File: config.mk
export PLATFORM = asap7
export DESIGN_NAME = id_ex_stage
export DESIGN_NICKNAME = d
export VERILOG_FILES = /design/src/rtl/id_pkg.sv /design/src/rtl/id_operand_fwd.sv /design/src/rtl/id_ex_stage.sv
export SDC_FILE = /design/constraint.sdc
export NUM_CORES = 1
export LEC_CHECK = 0
export BUFFER_PORTS_ARGS = -buffer_cell BUFx2_ASAP7_75t_R
export CAP_MARGIN = 20
export CORE_ASPECT_RATIO = 1.1
export CORE_MARGIN = 1
export CORE_UTILIZATION = 45
export CORNER = TC
export CTS_CLUSTER_DIAMETER = 50
export DETAILED_ROUTE_END_ITERATION = 7
export PLACE_DENSITY = 0.78
export SETUP_SLACK_MARGIN = 5.0
export SYNTH_ARGS = -nofsm -noshare
export SYNTH_HDL_FRONTEND = slang
export SYNTH_SLANG_ARGS = --single-unit
File: constraint.sdc
# times in ps, capacitances in fF
create_clock -name CLK -period 550 [get_ports CLK]
set_clock_uncertainty 10 [all_clocks]
set_input_delay 55 -clock CLK [delete_from_list [all_inputs] [get_ports CLK]]
set_output_delay 55 -clock CLK [all_outputs]
set_load 2 [all_outputs]
File: src/rtl/id_pkg.sv
// id_pkg: opcodes, ALU encoding, control bundle and source-match helper for the ID stage
package id_pkg;
  localparam logic [5:0] OP_RTYPE = 6'h00;
  localparam logic [5:0] OP_ADDI = 6'h08;
  localparam logic [5:0] OP_ORI = 6'h0D;
  localparam logic [5:0] OP_LW = 6'h23;
  localparam logic [5:0] OP_SW = 6'h2B;
  localparam logic [5:0] OP_BEQ = 6'h04;
  localparam logic [5:0] FN_ADD = 6'h20;
  localparam logic [5:0] FN_SUB = 6'h22;
  localparam logic [5:0] FN_AND = 6'h24;
  localparam logic [5:0] FN_OR = 6'h25;
  localparam logic [5:0] FN_SLT = 6'h2A;
  typedef enum logic [2:0] {
    ALU_ADD = 3'd0,
    ALU_SUB = 3'd1,
    ALU_AND = 3'd2,
    ALU_OR = 3'd3,
    ALU_SLT = 3'd4
  } alu_op_e;
  typedef struct packed {
    logic reg_wr;
    logic mem_rd;
    logic mem_wr;
    logic alu_src;
    logic branch;
    alu_op_e alu_op;
  } ctrl_t;
  localparam ctrl_t BUBBLE = '{reg_wr: 1'b0, mem_rd: 1'b0, mem_wr: 1'b0, alu_src: 1'b0, branch: 1'b0, alu_op: ALU_ADD};
  function automatic logic src_hit(input logic wr, input logic [4:0] rw, input logic [4:0] ra, input logic [4:0] rb,
                                   input logic use_a, input logic use_b);
    return wr && rw != 5'd0 && ((use_a && rw == ra) || (use_b && rw == rb));
  endfunction
endpackage

File: src/rtl/id_operand_fwd.sv
// id_operand_fwd: register-0 force, then EX/MEM, MEM/WB and register-file priority operand select
module id_operand_fwd #(
  parameter int DATA_W = 32,
  parameter int REG_AW = 5
) (
  input  logic [REG_AW-1:0] ra,
  input  logic [DATA_W-1:0] bus,
  input  logic              exmem_wr,
  input  logic [REG_AW-1:0] exmem_rw,
  input  logic [DATA_W-1:0] exmem_res,
  input  logic              memwb_wr,
  input  logic [REG_AW-1:0] memwb_rw,
  input  logic [DATA_W-1:0] memwb_di,
  output logic [DATA_W-1:0] opnd
);
  always_comb opnd = ra == '0 ? '0 :
                     (exmem_wr && exmem_rw == ra) ? exmem_res :
                     (memwb_wr && memwb_rw == ra) ? memwb_di : bus;
endmodule

File: src/rtl/id_ex_stage.sv
// id_ex_stage: decode, forwarding, hazard stall and ID/EX pipeline register
module id_ex_stage import id_pkg::*; #(
  parameter int DATA_W = 32,
  parameter int REG_AW = 5
) (
  input  logic              CLK,
  input  logic              Reset,
  input  logic              IfId_Valid,
  input  logic [31:0]       IfId_Instr,
  input  logic [DATA_W-1:0] IfId_PC4,
  output logic [REG_AW-1:0] Ra,
  output logic [REG_AW-1:0] Rb,
  input  logic [DATA_W-1:0] busA,
  input  logic [DATA_W-1:0] busB,
  input  logic              ExMem_RegWr,
  input  logic              ExMem_MemRd,
  input  logic [REG_AW-1:0] ExMem_Rw,
  input  logic [DATA_W-1:0] ExMem_Result,
  input  logic              MemWb_RegWr,
  input  logic [REG_AW-1:0] MemWb_Rw,
  input  logic [DATA_W-1:0] MemWb_Di,
  input  logic              Flush,
  output logic              Stall,
  output logic              IdEx_Valid,
  output logic              IdEx_RegWr,
  output logic              IdEx_MemRd,
  output logic              IdEx_MemWr,
  output logic              IdEx_ALUSrc,
  output logic              IdEx_Branch,
  output logic [2:0]        IdEx_ALUOp,
  output logic [REG_AW-1:0] IdEx_Rw,
  output logic [DATA_W-1:0] IdEx_A,
  output logic [DATA_W-1:0] IdEx_B,
  output logic [DATA_W-1:0] IdEx_Imm,
  output logic [DATA_W-1:0] IdEx_PC4,
  output logic [15:0]       BubbleCnt
);
  logic [5:0] op, fn;
  logic [REG_AW-1:0] rd, rw;
  logic r_ok, dec_ok, use_rt, kill;
  logic [DATA_W-1:0] imm, opnd_a, opnd_b;
  ctrl_t ctl, ctl_q;
  assign op = IfId_Instr[31:26];
  assign fn = IfId_Instr[5:0];
  assign Ra = IfId_Instr[25:21];
  assign Rb = IfId_Instr[20:16];
  assign rd = IfId_Instr[15:11];
  assign r_ok = fn == FN_ADD || fn == FN_SUB || fn == FN_AND || fn == FN_OR || fn == FN_SLT;
  always_comb begin
    ctl = BUBBLE;
    rw = '0;
    use_rt = 1'b0;
    dec_ok = 1'b1;
    imm = {{(DATA_W-16){IfId_Instr[15]}}, IfId_Instr[15:0]};
    case (op)
      OP_RTYPE: begin
        dec_ok = r_ok;
        use_rt = r_ok;
        ctl.reg_wr = r_ok;
        ctl.alu_op = fn == FN_SUB ? ALU_SUB : fn == FN_AND ? ALU_AND : fn == FN_OR ? ALU_OR :
                     fn == FN_SLT ? ALU_SLT : ALU_ADD;
        rw = r_ok ? rd : '0;
      end
      OP_ADDI: begin
        ctl.reg_wr = 1'b1;
        ctl.alu_src = 1'b1;
        rw = Rb;
      end
      OP_ORI: begin
        ctl.reg_wr = 1'b1;
        ctl.alu_src = 1'b1;
        ctl.alu_op = ALU_OR;
        rw = Rb;
        imm = {{(DATA_W-16){1'b0}}, IfId_Instr[15:0]};
      end
      OP_LW: begin
        ctl.reg_wr = 1'b1;
        ctl.mem_rd = 1'b1;
        ctl.alu_src = 1'b1;
        rw = Rb;
      end
      OP_SW: begin
        ctl.mem_wr = 1'b1;
        ctl.alu_src = 1'b1;
        use_rt = 1'b1;
      end
      OP_BEQ: begin
        ctl.branch = 1'b1;
        ctl.alu_op = ALU_SUB;
        use_rt = 1'b1;
      end
      default: dec_ok = 1'b0;
    endcase
  end
  id_operand_fwd #(.DATA_W(DATA_W), .REG_AW(REG_AW)) u_fwd_a (
    .ra(Ra), .bus(busA), .exmem_wr(ExMem_RegWr), .exmem_rw(ExMem_Rw), .exmem_res(ExMem_Result),
    .memwb_wr(MemWb_RegWr), .memwb_rw(MemWb_Rw), .memwb_di(MemWb_Di), .opnd(opnd_a)
  );
  id_operand_fwd #(.DATA_W(DATA_W), .REG_AW(REG_AW)) u_fwd_b (
    .ra(Rb), .bus(busB), .exmem_wr(ExMem_RegWr), .exmem_rw(ExMem_Rw), .exmem_res(ExMem_Result),
    .memwb_wr(MemWb_RegWr), .memwb_rw(MemWb_Rw), .memwb_di(MemWb_Di), .opnd(opnd_b)
  );
  assign Stall = IfId_Valid && !Flush && !Reset &&
                 (src_hit(IdEx_Valid && IdEx_RegWr, IdEx_Rw, Ra, Rb, dec_ok, use_rt) ||
                  src_hit(ExMem_MemRd && ExMem_RegWr, ExMem_Rw, Ra, Rb, dec_ok, use_rt));
  assign kill = Flush || Stall;
  always_ff @(posedge CLK) begin
    if (Reset) begin
      IdEx_Valid <= 1'b0;
      ctl_q <= BUBBLE;
      IdEx_Rw <= '0;
      IdEx_A <= '0;
      IdEx_B <= '0;
      IdEx_Imm <= '0;
      IdEx_PC4 <= '0;
      BubbleCnt <= '0;
    end else begin
      IdEx_Valid <= IfId_Valid && !kill;
      ctl_q <= kill ? BUBBLE : ctl;
      IdEx_Rw <= kill ? '0 : rw;
      IdEx_A <= kill ? '0 : opnd_a;
      IdEx_B <= kill ? '0 : opnd_b;
      IdEx_Imm <= kill ? '0 : imm;
      IdEx_PC4 <= kill ? '0 : IfId_PC4;
      if (Stall && BubbleCnt != 16'hFFFF) BubbleCnt <= BubbleCnt + 16'd1;
    end
  end
  assign {IdEx_RegWr, IdEx_MemRd, IdEx_MemWr, IdEx_ALUSrc, IdEx_Branch, IdEx_ALUOp} = ctl_q;
endmodule

# After elaboration in Yosys (flattened, before gate mapping)
# Index checks and enable logic that the tools add are counted.
# op_classes
addsub	1
eq_ne	17
mux	18
n_reduce_logical	43
# op_table
op	n
2-to-1 mux 32 bit	4
equality test 6 bit (second input constant)	7
equality test 5 bit	6
logical AND 1 bit	19
adder 16 x 1 -> 16 bit (second input constant)	1
inequality test 16 bit (second input constant)	1
equality test 6 x 4 -> 1 bit (second input constant)	2
2-to-1 mux 3 bit	4
OR reduction 3 bit	4
zero test 5 bit	2
case mux 5 bit (2 select lines)	1
nonzero test 5 bit	2
case mux 3 bit (3 select lines)	1
logical OR 1 bit	8
equality test 6 x 3 -> 1 bit (second input constant)	1
zero test 6 bit	1
case mux 1 bit (2 select lines)	3
2-to-1 mux 5 bit	1
OR reduction 5 bit	1
2-to-1 mux 1 bit	4
OR reduction 2 bit	2
OR reduction 4 bit	1
zero test 1 bit	3
# word_totals
regBits	143
in_bits	209
output_inout_bits	169
wordCells	93

# Logic depth before layout (Yosys ltp)
# depth
ltp_word	14
depth_mapped	10
mapped_depth_nobuf	8

# Cells and area by module
# Synthesis repeated with hierarchy kept, for this count alone.
# unflattened
cells_unflattened	954
hier_area_um2	117.107
# by_module_without_submodules
mod	n_inst	cells_per_inst	area_per_inst_um2
id_ex_stage	1	670	85.235
id_operand_fwd	2	142	15.936

# Worst setup path after synthesis
# OpenSTA, ideal clock, no wires.
# synth_timing
path_type	register -> register
start	reg BubbleCnt[3]
end	reg BubbleCnt[1]
setup_time_ps	20.2
arrival_ps	388.2
required_time_ps	519.8
path_slack_ps	131.6
path_stages_with_launch	10
path_buffers	1
period_less_slack_ps	418.4
cell_sequence	DFFHQNx1 -> OR5x1 -> OR5x1 -> OR3x1 -> NOR2x2 -> AND5x2 -> AOI211x1 -> BUFx6f -> NAND2x1 -> AND3x2
# synth_between
elab_chain_len	2
# synth_rtl
item	line	source
from (decl)	id_ex_stage.sv:36	output logic [15:0] BubbleCnt
from (signal assigned)	id_ex_stage.sv:125	if (Stall && BubbleCnt != 16'hFFFF) BubbleCnt <= BubbleCnt + 16'd1;
inequality test 16 bit	id_ex_stage.sv:125	
logical AND 1 bit	id_ex_stage.sv:125	
# Every way passes these cells.
# A chain may end at the register's enable or synchronous reset.

# Worst setup path in the final report
# layout_timing
start	reg BubbleCnt[3]
end	reg BubbleCnt[2]
# The elaborated chain is that of the path after synthesis.

==> impl_metrics.ini <==
[clocking]
cts_resized = 0
htree_levels = 4
clockBufferDepth = 2
cts.sink_count = 143
cts_setup_buffers = 0
ctsHoldBuffers = 130
clock_latency_ps = 84
cts_tree = done
clk_pin_slew_ps = 15
root_buffer = BUFx4
cts_buffers = 17

[critical_path]
cpPeakStageDelay_ps = 65
slowest_stage = DFFHQNx1
crit_top_cell = OR5x1
crit_buf_inv = 1
cp-start-kind = flop
crit_fanout = 17
endpoint_kind = flop
path_cells = OR5x1 -> OR5x1 -> OR3x1 -> NOR2x2 -> AND5x2 -> AOI211x1 -> BUFx3 -> AO21x1 -> OA211x2
critical-path-top-delay-family = simple AND/OR/NAND/NOR gates
path_class = reg2reg
worstPathArrival_ps = 495
cp.required_ps = 616

[routing]
ant_nets = 0
wl_per_cell_um = 2.24
vias = 9355
finalWirelength_mm = 3.10
drc = 0
first_iter_violations = 350
drt_first_pass_iters = 5
via_per_inst = 6.78

[timing]
setup_viol = 0
rsz0062_at_grt = no
relSlewSlack = 0.502
tightest_slew_ps = 159
max_freq_ghz = 2.33
finalHoldWorstSlack_ps = 4.82
finalCritPeriodShare = 0.779
fin_crit_ps = 429
timing.final.max_slew_violations = 0
tns_ps = 0
finalHoldViolCount = 0

[logic_synthesis]
synth_area_sq_um = 101
yosysUniqueCellTypes = 34
yosys.area.top_type_share = 0.414
yosys.area_share.simple = 0.190
synth_xor_area_frac = 0.0430
synth_seq_cells = 143
syn_inst = 791
synth_largest_area_cell = DFFHQNx1
synth-compound-area-share = 0.229
synth_nets = 1000
yosysSeqAreaShare = 0.414
yosys-top-cells-area = DFFHQNx1, AO221x1, AND2x2
synth_comb_area_leader = compound AO/OA/AOI/OAI gates
syn_avg_cell_area_sq_um = 0.127
ys.warnings.count = 1
synthAdderAreaFrac = 0

[global_route]
grt_first_pass_wirelength_mm = 4.61
grt_max_degree = 63
grt.total_usage = 0.126
grt_pass1_vias = 9016
grt-ovfl-total = 0

[placed_design]
place_inst = 1216
place_congestion = 0.576
dp_hpwl_mm = 2.20
portBuffers = 377

[finish]
fill_cells = 1116
multi_input_area_sq_um = 46.5
final_common_cell = BUFx2
final_cell_mix = BUFx2, INVx1, DFFHQNx1
areaGrowthSynthToFinish_pct = 41.6
fin_util = 0.652
n_antenna_cell = 0
fin_cells = 1380
drive_gt1_frac = 0.607
layout.nets = 1463
seq_area_sq_um = 41.7

[run_status]
status = completed

[power_and_ir_drop]
power.leakage_nw = 129
p_per_area_mw_per_mm2 = 5340
irDropWorstVdd_uv = 2040

[flow_run]
cap_violations = 0

[die]
row_count = 57
fp.dieW_um = 16.3
dieHeight_um = 17.7
boundaryPins = 378
dieArea_sq_um = 288
core_area_sq_um = 219
start_util = 0.460

[hold_path]
min_path_type = in2reg
==> sequential cells by signal, summed over array words and instances (netlist names) <==
name and cells:
IdEx_A 32, IdEx_B 32, IdEx_PC4 32, IdEx_Imm 17, BubbleCnt 16, IdEx_Rw 5
IdEx_ALUOp 3, IdEx_ALUSrc 1, IdEx_Branch 1, IdEx_MemRd 1, IdEx_MemWr 1, IdEx_RegWr 1
IdEx_Valid 1
==> where the power goes <==
part,total (mW),leakage (nW),switching (mW),internal (mW)
logic,0.131,89.5,0.0571,0.0741
clock network,0.306,7.59,0.138,0.168
registers,0.323,31.9,0.00320,0.320
==> area by class of cell <==
type                            instances  share of cell area
Clock buffer                           20              0.0290
Timing Repair Buffer                  520               0.267
Tap cell                              114              0.0233
Sequential cell                       143               0.293
Inverter                              157              0.0482
Multi-Input combinational cell        415               0.326
Clock inverter                         11              0.0138
==> metrics by stage <==
step	cell area, sq um	total power [mW]	setup WS [ps]
after floorplan	101	0.399	132
after global placement	127	0.447	127
after detailed placement	127	0.448	122
after CTS	142	0.761	125
after global routing	142	0.776	112
final	142	0.761	121
==> worst paths after layout <==
path	start	endpoint	slack [ps]	depth (start not counted)
worst max-delay path	BubbleCnt[3]	BubbleCnt[2]	121	9
worst min register to register	BubbleCnt[15]	BubbleCnt[15]	43	1
worst min-delay path	IfId_Valid	IdEx_Valid	5	3
worst max register to register	BubbleCnt[3]	BubbleCnt[2]	121	9
==> cells by family (layout without fill, tap and decap cells) <==
family / Yosys count / count (layout)
xor+xnor: 27 / 27
simple gates: 208 / 208
compound gates: 180 / 180
flops: 143 / 143
buf+inv: 233 / 708
==> metal layers <==
metal / track usage / routed length (um) / vias to the layer above
M7: 0 / 0 / -
M6: 0 / 0 / 0
M5: 0.0673 / 258 / 0
M4: 0.0505 / 473 / 259
M3: 0.256 / 1470 / 946
M2: 0.245 / 893 / 4561
M1: - / - / 3589
==> cells in the mapped netlist <==
master    count
AND2x2       95
AND3x1       41
AND3x2        5
AND4x1        7
AND5x1        7
AND5x2        1
AO211x2       1
AO21x1       14
AO221x1      63
AO222x2       1
AO22x1        5
AOI211x1      5
AOI21x1       1
AOI221x1      1
AOI22x1       1
BUFx2        75
BUFx6f        1
DFFHQNx1    143
INVx1       157
NAND2x1      14
NOR2x1       14
NOR2x2        1
OA211x2      68
OA21x2       13
OA22x2        1
OA31x2        1
OAI21x1       4
OAI22x1       1
OR2x2         4
OR3x1         7
OR4x1         8
OR5x1         4
XNOR2x2      15
XOR2x2       12
==> tightest hold or removal path, stage by stage <==
cell    delay [ps]
BUFx2           16
AND2x2          22
AND3x1          17
Note: power is estimated with default switching activity, not from simulation.
